$ cat config.mk
export PLATFORM = asap7
export DESIGN_NAME = aes_axis_host
export DESIGN_NICKNAME = d
export VERILOG_FILES = /design/src/rtl/aes_axis_host_pkg.sv /design/src/rtl/aes_axis_rsp_collector.sv /design/src/rtl/aes_axis_host.sv
export SDC_FILE = /design/constraint.sdc
export NUM_CORES = 1
export LEC_CHECK = 0
export BUFFER_PORTS_ARGS = -buffer_cell BUFx2_ASAP7_75t_R
export CELL_PAD_IN_SITES_DETAIL_PLACEMENT = 0
export CELL_PAD_IN_SITES_GLOBAL_PLACEMENT = 1
export CORE_MARGIN = 2.5
export CORE_UTILIZATION = 45
export CORNER = WC
export CTS_CLUSTER_SIZE = 24
export DETAILED_ROUTE_END_ITERATION = 10
export PLACE_DENSITY_LB_ADDON = 0.12
export SYNTH_ARGS = -nofsm -noshare
export SYNTH_HDL_FRONTEND = slang
export SYNTH_HIERARCHICAL = 1
export SYNTH_MINIMUM_KEEP_SIZE = 0
export SYNTH_SLANG_ARGS = --single-unit
$ cat constraint.sdc
# times in ps, capacitances in fF
create_clock -name axis_aclk -period 1145 [get_ports axis_aclk]
set_clock_uncertainty 20 [all_clocks]
set_input_delay 171.75 -clock axis_aclk [delete_from_list [all_inputs] [get_ports axis_aclk]]
set_output_delay 171.75 -clock axis_aclk [all_outputs]
set_load 1 [all_outputs]
$ cat src/rtl/aes_axis_host_pkg.sv
// aes_axis_host_pkg: frame constants, command codes, FSM states and byte-swap helper for the AES stream host
package aes_axis_host_pkg;
  localparam int WORD_S = 32;
  localparam int BYTE_S = 8;
  localparam int BLK_S = 128;
  localparam int CMD_FRAME_WORDS = 5;
  localparam int RSP_FRAME_WORDS = 4;
  localparam logic [WORD_S-1:0] ENCRYPT = 32'h0000_0001;
  localparam logic [WORD_S-1:0] SET_KEY = 32'h0000_0002;
  typedef enum logic [1:0] {IDLE, SEND, RECV, RESP} state_e;
  function automatic logic [WORD_S-1:0] byteswap(input logic [WORD_S-1:0] w);
    return {w[BYTE_S-1:0], w[2*BYTE_S-1:BYTE_S], w[3*BYTE_S-1:2*BYTE_S], w[4*BYTE_S-1:3*BYTE_S]};
  endfunction
endpackage

$ cat src/rtl/aes_axis_rsp_collector.sv
// aes_axis_rsp_collector: RECV beat counter, framing check, optional watchdog (AES_AXIS_HOST_TIMEOUT_EN) and result assembly
module aes_axis_rsp_collector import aes_axis_host_pkg::*; #(
  parameter int TIMEOUT_W = 16
) (
  input  logic              clk_i,
  input  logic              rst_ni,
  input  logic              active_i,
  input  logic              tvalid_i,
  input  logic [WORD_S-1:0] tdata_i,
  input  logic              tlast_i,
  input  logic              clr_i,
  output logic              done_o,
  output logic              err_o,
  output logic [BLK_S-1:0]  data_o
);
  logic [1:0] k_q, k_d;
  logic [BLK_S-1:0] data_q, data_d;
  logic beat, last, to;
  assign beat = active_i && tvalid_i;
  assign last = k_q == 2'(RSP_FRAME_WORDS - 1);
`ifdef AES_AXIS_HOST_TIMEOUT_EN
  logic [TIMEOUT_W-1:0] cnt_q, cnt_d;
  assign cnt_d = (!active_i || beat) ? '0 : cnt_q + 1'b1;
  assign to = active_i && !beat && &cnt_q;
  always_ff @(posedge clk_i)
    if (!rst_ni) cnt_q <= '0;
    else cnt_q <= cnt_d;
`else
  localparam int unused_timeout_w = TIMEOUT_W;
  assign to = 1'b0;
`endif
  assign done_o = (beat && (tlast_i || last)) || to;
  assign err_o = done_o && !(beat && tlast_i && last);
  assign k_d = !active_i ? 2'd0 : beat ? k_q + 2'd1 : k_q;
  // words fill from the top; cleared slots stay zero on short frames
  assign data_d = clr_i ? '0 : beat ? data_q | ({byteswap(tdata_i), 96'b0} >> {k_q, 5'd0}) : data_q;
  assign data_o = data_q;
  always_ff @(posedge clk_i)
    if (!rst_ni) begin
      k_q <= '0;
      data_q <= '0;
    end else begin
      k_q <= k_d;
      data_q <= data_d;
    end
endmodule

$ cat src/rtl/aes_axis_host.sv
// aes_axis_host: serializes one request into a 5-beat AXIS command frame and returns the 4-beat response as 128 bits
// AES_AXIS_HOST_TIMEOUT_EN enables a TIMEOUT_W-bit response watchdog
module aes_axis_host import aes_axis_host_pkg::*; #(
  parameter int C_M_AXIS_TDATA_WIDTH = 32,
  parameter int C_S_AXIS_TDATA_WIDTH = 32,
  parameter int TIMEOUT_W = 16
) (
  input  logic                              axis_aclk,
  input  logic                              axis_aresetn,
  input  logic                              req_valid,
  output logic                              req_ready,
  input  logic [WORD_S-1:0]                 req_cmd,
  input  logic [BLK_S-1:0]                  req_data,
  output logic                              rsp_valid,
  input  logic                              rsp_ready,
  output logic [BLK_S-1:0]                  rsp_data,
  output logic                              rsp_err,
  output logic                              m00_axis_tvalid,
  output logic [C_M_AXIS_TDATA_WIDTH-1:0]   m00_axis_tdata,
  output logic [C_M_AXIS_TDATA_WIDTH/8-1:0] m00_axis_tstrb,
  output logic                              m00_axis_tlast,
  input  logic                              m00_axis_tready,
  input  logic                              s00_axis_tvalid,
  input  logic [C_S_AXIS_TDATA_WIDTH-1:0]   s00_axis_tdata,
  input  logic [C_S_AXIS_TDATA_WIDTH/8-1:0] s00_axis_tstrb,
  input  logic                              s00_axis_tlast,
  output logic                              s00_axis_tready
);
  state_e state_q, state_d;
  logic [2:0] idx_q, idx_d;
  logic [WORD_S-1:0] cmd_q, cmd_d, m_tdata_q;
  logic [BLK_S-1:0] data_q, data_d, shifted;
  logic req_ready_q, m_tvalid_q, m_tlast_q, s_tready_q, rsp_valid_q, rsp_err_q, rsp_err_d;
  logic done, err, rsp_hs, unused_strb;
  assign unused_strb = ^s00_axis_tstrb;
  assign rsp_hs = rsp_valid_q && rsp_ready;
  assign rsp_err_d = done ? err : rsp_err_q && !rsp_hs;
  always_comb begin
    state_d = state_q;
    idx_d = idx_q;
    cmd_d = cmd_q;
    data_d = data_q;
    case (state_q)
      IDLE: if (req_valid && req_ready_q) begin
        state_d = SEND;
        idx_d = '0;
        cmd_d = req_cmd;
        data_d = req_data;
      end
      SEND: if (m_tvalid_q && m00_axis_tready) begin
        state_d = m_tlast_q ? RECV : SEND;
        idx_d = m_tlast_q ? 3'd0 : idx_q + 3'd1;
      end
      RECV: if (done) state_d = RESP;
      default: if (rsp_hs) state_d = IDLE;
    endcase
  end
  // beat i>0 carries request word i-1, selected by shifting it to the top
  assign shifted = data_d << {idx_d - 3'd1, 5'd0};
  always_ff @(posedge axis_aclk)
    if (!axis_aresetn) begin
      state_q <= IDLE;
      idx_q <= '0;
      cmd_q <= '0;
      data_q <= '0;
      req_ready_q <= 1'b0;
      m_tvalid_q <= 1'b0;
      m_tdata_q <= '0;
      m_tlast_q <= 1'b0;
      s_tready_q <= 1'b0;
      rsp_valid_q <= 1'b0;
      rsp_err_q <= 1'b0;
    end else begin
      state_q <= state_d;
      idx_q <= idx_d;
      cmd_q <= cmd_d;
      data_q <= data_d;
      req_ready_q <= state_d == IDLE;
      m_tvalid_q <= state_d == SEND;
      m_tdata_q <= state_d != SEND ? '0 : idx_d == 3'd0 ? cmd_d : byteswap(shifted[BLK_S-1 -: WORD_S]);
      m_tlast_q <= state_d == SEND && idx_d == 3'(CMD_FRAME_WORDS - 1);
      s_tready_q <= state_d == RECV;
      rsp_valid_q <= state_d == RESP;
      rsp_err_q <= rsp_err_d;
    end
  aes_axis_rsp_collector #(.TIMEOUT_W(TIMEOUT_W)) u_rsp (
    .clk_i(axis_aclk),
    .rst_ni(axis_aresetn),
    .active_i(s_tready_q),
    .tvalid_i(s00_axis_tvalid),
    .tdata_i(s00_axis_tdata),
    .tlast_i(s00_axis_tlast),
    .clr_i(rsp_hs),
    .done_o(done),
    .err_o(err),
    .data_o(rsp_data)
  );
  assign req_ready = req_ready_q;
  assign rsp_valid = rsp_valid_q;
  assign rsp_err = rsp_err_q;
  assign m00_axis_tvalid = m_tvalid_q;
  assign m00_axis_tdata = m_tdata_q;
  assign m00_axis_tstrb = '1;
  assign m00_axis_tlast = m_tlast_q;
  assign s00_axis_tready = s_tready_q;
endmodule

==> results of run 1 <==
-- registers in the layout (all words and copies together), names as in the netlist --
name             cells
rsp_valid            1
cmd_q               32
s00_axis_tready      1
u_rsp/k_q            2
u_rsp/data_o       128
data_q             128
idx_q                3
req_ready            1
m00_axis_tvalid      1
m00_axis_tlast       1
state_q              2
m00_axis_tdata      32
rsp_err              1
-- metal layers --
| metal | track usage [%] | vias up |
|---|---|---|
| M1 | - | 5494 |
| M2 | 20.0 | 7422 |
| M3 | 14.8 | 797 |
| M4 | 4.81 | 225 |
| M5 | 3.78 | 0 |
| M6 | 0 | 0 |
| M7 | 0 | - |
-- worst max-delay path: cells and delay by family (launching register included) --
family | cells | cell delay (ps)
flops | 1 | 150
buf+inv | 1 | 116
compound gates | 4 | 201
simple gates | 2 | 149
-- layout by cell type (no fill, tap or decap), drive strengths merged, types with 4 or more instances in the layout --
cell type,instances
DFFHQN,333
BUF,410
TIEHI,4
AOI21,4
OR3,40
AO221,30
AO32,33
INV,216
AO21,163
OAI22,128
OA211,64
NOR2,135
AND2,138
AND3,11
NAND2,40
-- cell families (layout without fill, tap and decap cells) --
kind of cell / count (synthesis) / in the layout / synth area share (%)
buffers and inverters: 401 / 627 / 14.0
AOI/OAI and AO/OA: 431 / 431 / 23.9
DFF: 333 / 333 / 46.1
other: 1 / 4 / 0.0207
xor gates and xnor gates: 3 / 3 / 0.228
and+or+nand+nor: 374 / 374 / 15.8
-- power by group through the flow --
stage	Combinational, mW	Sequential (mW)	Clock (mW)
after floorplan	0.0598	0.298	0
after global placement	0.0660	0.299	0
after detailed placement	0.0661	0.299	0
after CTS	0.0664	0.290	0.218
after global routing	0.0699	0.290	0.226
final	0.0661	0.289	0.216
-- cell type report --
class / instances / area share [%]
Clock buffer: 30 / 3.51
Clock inverter: 5 / 0.301
Inverter: 212 / 4.06
Multi-Input combinational cell: 808 / 36.2
Sequential cell: 333 / 41.8
Tap cell: 158 / 1.98
Tie cell: 4 / 0.0752
Timing Repair Buffer: 380 / 12.1
-- path summary, 6_finish.rpt --
check	cells past startpoint	endpoint	slack, ps	startpoint
min reg2reg	1	u_rsp/data_o[98]$_SDFFE_PP0P_	57	u_rsp/data_o[98]$_SDFFE_PP0P_
max	7	m00_axis_tdata[10]$_SDFF_PP0_	444	state_q[1]$_SDFF_PN0_
min	1	u_rsp/data_o[98]$_SDFFE_PP0P_	57	u_rsp/data_o[98]$_SDFFE_PP0P_
max reg2reg	7	m00_axis_tdata[10]$_SDFF_PP0_	444	state_q[1]$_SDFF_PN0_
-- stage by stage --
step	hold slack (ps)	power (mW)	cell area (um^2)	cells
finish	56.9	0.571	233	1930
CTS	57.6	0.574	233	1930
detailed placement	57.6	0.365	224	1895
floorplan	54.3	0.358	211	1546
global placement	57.2	0.365	224	1895
global route	58.1	0.586	233	1930
==> impl_metrics.env, run 1 <==
export IMPL_dr_wl_m3_um=2160
export IMPL_port_buffers=364
export IMPL_worstPathArrival_ps=800
export IMPL_area_growth_pct=10.3
export IMPL_clock_latency_ps=128
export IMPL_first_iter_violations=416
export IMPL_p_leak_nw=3180
export IMPL_yosys_top_cells_count="DFFHQNx1, INVx1, AO21x1, AND2x2, NOR2x1"
export IMPL_initial_core_util_pct=45.8
export IMPL_ir_worst_vdd_uv=1920
export IMPL_synth_top_area_share_pct=46.1
export IMPL_ys_seq_area_share_pct=46.1
export IMPL_power_switching_mw=0.133
export IMPL_synth_most_common_cell="DFFHQNx1"
export IMPL_dp_hpwl_um=4010
export IMPL_synth_area_um2=211
export IMPL_diodes=0
export IMPL_wirelength_um=5410
export IMPL_cts_sinks=333
export IMPL_crit_fanout=83
export IMPL_max_stage_delay_ps=150
export IMPL_pwr_share_seq_pct=50.7
export IMPL_globalRouteTotalUtil_pct=8.74
export IMPL_p_comb_share_pct=11.6
export IMPL_multi_input_area_um2=84.2
export IMPL_cp_required_ps=1244
export IMPL_die_h_um=26.6
export IMPL_slew_viol_final=0
export IMPL_yosys_register_bits=333
export IMPL_vias=13900
export IMPL_yosys_area_top_type="DFFHQNx1"
export IMPL_cts_tree="built"
export IMPL_grt_max_degree=90
export IMPL_setup_violations=0
export IMPL_max_slew_margin_rel_pct=2.88
export IMPL_path_clk_slew_ps=23
export IMPL_dpl_worst_slack_ps=400
export IMPL_syn_avg_cell_area_um2=0.137
export IMPL_cts_max_level=1
export IMPL_drtPass1Iterations=4
export IMPL_period_minus_slack_ps=701
export IMPL_grt_pass1_wl_um=7770
export IMPL_cts_made_buffers=20
export IMPL_drive_above_1_share_pct=36.1
export IMPL_highest_layer="M5"
export IMPL_fin_ws_ps=444
export IMPL_post_route_period_util_pct=61.2
export IMPL_fill_cells=2434
export IMPL_first_global_vias=12400
export IMPL_fmax_mhz=1430
export IMPL_die_w_um=26.6
export IMPL_hp_class="flip-flop to flip-flop"
export IMPL_postCtsSetupBuffers=0
export IMPL_cts_root_buffer="BUFx8"
export IMPL_drc=0
export IMPL_finalNetCount=1962
export IMPL_antenna_left=0
export IMPL_crit_path_cell_trace="AND4x1 -> BUFx5 -> NOR2x1 -> AO21x1 -> OA211x2 -> AO221x1 -> AO32x1"
export IMPL_cp_slowest_cell="DFFHQNx1"
export IMPL_die_area_um2=710
export IMPL_synth_warnings=33
export IMPL_ioPinCount=373
export IMPL_yosysUniqueCellTypes=42
export IMPL_coreArea_um2=461
export IMPL_wl_m2_um=2140
export IMPL_fin_tns_setup_ps=0
export IMPL_max_slew_worst_pin_slew_ps=311
export IMPL_p_sw_share_pct=23.4
export IMPL_drt_vias_per_instance=7.22
export IMPL_globalplace_congestion=0.536
export IMPL_power_frac_clock_pct=37.8
export IMPL_critPathKind="flip-flop to flip-flop"
export IMPL_max_clock_path_buffers=3
export IMPL_seqCellArea_um2=97.1
export IMPL_status="complete, no violations"
export IMPL_post_route_util_pct=50.5
export IMPL_finalHoldViolCount=0
export IMPL_synthArstFlopShare_pct=0
export IMPL_rows=79
export IMPL_avgRoutedWirePerCell_um=2.80
export IMPL_postCtsHoldBufs=0
export IMPL_cts_resized=0
export IMPL_dr_wl_m4_um=700
export IMPL_end_kind="flip-flop"
export IMPL_internal_power_mw=0.435
export IMPL_power_density_nw_per_um2=2460
export IMPL_synthCells=1543
export IMPL_startpoint_type="flip-flop"
export IMPL_rsz0062_at_grt="false"
export IMPL_drv_cap=0
export IMPL_synth_ff_type="DFFHQNx1"
export IMPL_grt_overflow_total=0
export IMPL_ys_top_cells_by_area="DFFHQNx1, OAI22x1, AO21x1"
(Power assumes the default switching activity.)
==> run 2, diff against run 1 <==
Settings changed: CORE_UTILIZATION 45 to 43.
Clock period 1145 ps to 733 ps, I/O delays scaled along.
==> impl_metrics.env, run 2 (synthesized netlist as in run 1, its figures left out) <==
export IMPL_mostFrequentLayoutCells="BUFx2, DFFHQNx1, INVx1"
export IMPL_crit_fanout=30
export IMPL_globalRouteTotalUtil_pct=8.57
export IMPL_ff2ff_path_depth=8
export IMPL_area_growth_pct=11.3
export IMPL_rsz0062_at_grt="false"
export IMPL_postCtsHoldBufs=0
export IMPL_antenna_left=0
export IMPL_cp_common_cell="AO21x1"
export IMPL_grt_overflow_total=0
export IMPL_post_route_period_util_pct=80.5
export IMPL_hp_class="primary input to flip-flop"
export IMPL_worstPathArrival_ps=686
export IMPL_max_stage_delay_ps=106
export IMPL_cts_sinks=333
export IMPL_die_h_um=27.1
export IMPL_r2r_start="state_q[0]$_SDFF_PN0_"
export IMPL_grt_max_degree=71
export IMPL_coreArea_um2=483
export IMPL_ir_worst_vdd_uv=2330
export IMPL_drc=0
export IMPL_fin_tns_setup_ps=0
export IMPL_max_slew_worst_pin_slew_ps=267
export IMPL_final_common_cell="BUFx2"
export IMPL_crit_path_cell_trace="INVx2 -> AO21x1 -> AO31x2 -> BUFx2 -> AO21x1 -> OA211x2 -> AO221x1 -> AO32x1"
export IMPL_r2r_end="m00_axis_tdata[25]$_SDFF_PP0_"
export IMPL_diodes=0
export IMPL_power_density_nw_per_um2=3720
export IMPL_ioPinCount=373
export IMPL_post_route_util_pct=48.6
export IMPL_cts_resized=0
export IMPL_min_delay_start="req_data[97]"
export IMPL_worst_hold_path_num_cells=2
export IMPL_die_w_um=27.1
export IMPL_placed_cell_area_um2=226
export IMPL_die_area_um2=737
export IMPL_dp_hpwl_um=4170
export IMPL_cts_made_buffers=20
export IMPL_whs_ps=10.7
export IMPL_path_clk_slew_ps=23
export IMPL_clock_latency_ps=128
export IMPL_port_buffers=364
export IMPL_fill_cells=2550
export IMPL_finalHoldViolCount=0
export IMPL_fmax_mhz=1690
export IMPL_cts_max_level=1
export IMPL_vias=14200
export IMPL_regToRegSetupSlack_ps=143
export IMPL_end_kind="flip-flop"
export IMPL_p_leak_nw=3220
export IMPL_status="complete, no violations"
export IMPL_postCtsSetupBuffers=0
export IMPL_first_iter_violations=369
export IMPL_first_global_vias=12600
export IMPL_max_slew_margin_rel_pct=16.4
export IMPL_startpoint_type="flip-flop"
export IMPL_period_minus_slack_ps=590
export IMPL_drive_above_1_share_pct=37.2
export IMPL_setup_violations=0
export IMPL_drv_cap=0
export IMPL_cp_required_ps=829
export IMPL_grt_pass1_wl_um=7940
export IMPL_critPathKind="flip-flop to flip-flop"
export IMPL_wirelength_um=5500
export IMPL_rows=81
export IMPL_cts_tree="built"
export IMPL_finalNetCount=1994
export IMPL_avgRoutedWirePerCell_um=2.80
export IMPL_cp_slowest_cell="DFFHQNx1"
export IMPL_globalplace_congestion=0.548
export IMPL_max_clock_path_buffers=3
export IMPL_drtPass1Iterations=4
export IMPL_cts_root_buffer="BUFx8"
export IMPL_finalInstanceArea_um2=235
export IMPL_slew_viol_final=0
export IMPL_initial_core_util_pct=43.6
export IMPL_drt_vias_per_instance=7.21
export IMPL_whs_endpoint="data_q[97]$_SDFF_PN0_"
==> run 2: cell count changes in the layout (fill, tap and decap cells not counted), moves of 2 or more <==
| cell | change |
|---|---|
| BUFx3 | +9 |
| BUFx6f | +2 |
| BUFx5 | +5 |
| BUFx2 | +20 |
| BUFx10 | -2 |
| INVx3 | -2 |
==> run 2: worst max path at each step <==
stage,startpoint,endpoint
floorplan,idx_q[1]$_SDFF_PN0_,m00_axis_tdata[14]$_SDFF_PP0_
global placement,m00_axis_tready,m00_axis_tdata[14]$_SDFF_PP0_
detailed placement,m00_axis_tready,m00_axis_tdata[14]$_SDFF_PP0_
CTS,idx_q[1]$_SDFF_PN0_,m00_axis_tdata[1]$_SDFF_PP0_
global route,idx_q[1]$_SDFF_PN0_,m00_axis_tdata[23]$_SDFF_PP0_
finish,state_q[0]$_SDFF_PN0_,m00_axis_tdata[25]$_SDFF_PP0_
==> run 2: cell type report <==
cell class | count | area (um^2) | area share, %
Clock buffer | 32 | 7.71 | 3.29
Timing Repair Buffer | 412 | 31.0 | 13.2
Inverter | 212 | 9.43 | 4.02
Multi-Input combinational cell | 808 | 84.2 | 35.9
Sequential cell | 333 | 97.1 | 41.4
Tap cell | 162 | 4.72 | 2.01
Clock inverter | 2 | 0.190 | 0.0808
Tie cell | 4 | 0.175 | 0.0746
==> run 2: stage by stage <==
stage | power, mW | cells | setup WS (ps)
floorplan | 0.558 | 1546 | 221
global placement | 0.571 | 1921 | 120
global route | 0.896 | 1965 | 115
finish | 0.872 | 1965 | 143
detailed placement | 0.571 | 1921 | 118
CTS | 0.878 | 1955 | 140
==> run 2: worst max-delay path, delay by kind of cell (launching register included) <==
kind / cells / cell delay (ps)
flip-flops: 1 / 106
AO/OA/AOI/OAI: 6 / 320
buffers and inverters: 2 / 118
==> run 2: power breakdown <==
part | internal [mW] | switching, mW | total [mW]
clock | 0.171 | 0.144 | 0.314
sequential | 0.445 | 0.00548 | 0.452
combinational | 0.0494 | 0.0538 | 0.105
==> run 2: layer usage <==
layer / routed length, um / share of wire [%] / GRT usage, % / vias to the layer above
M7: 0 / 0 / 0 / -
M6: 0 / 0 / 0 / 2
M5: 384 / 7.0 / 3.34 / 4
M4: 715 / 13 / 5.03 / 234
M3: 2170 / 39 / 14.4 / 814
M2: 2240 / 41 / 19.8 / 7560
M1: - / - / - / 5557
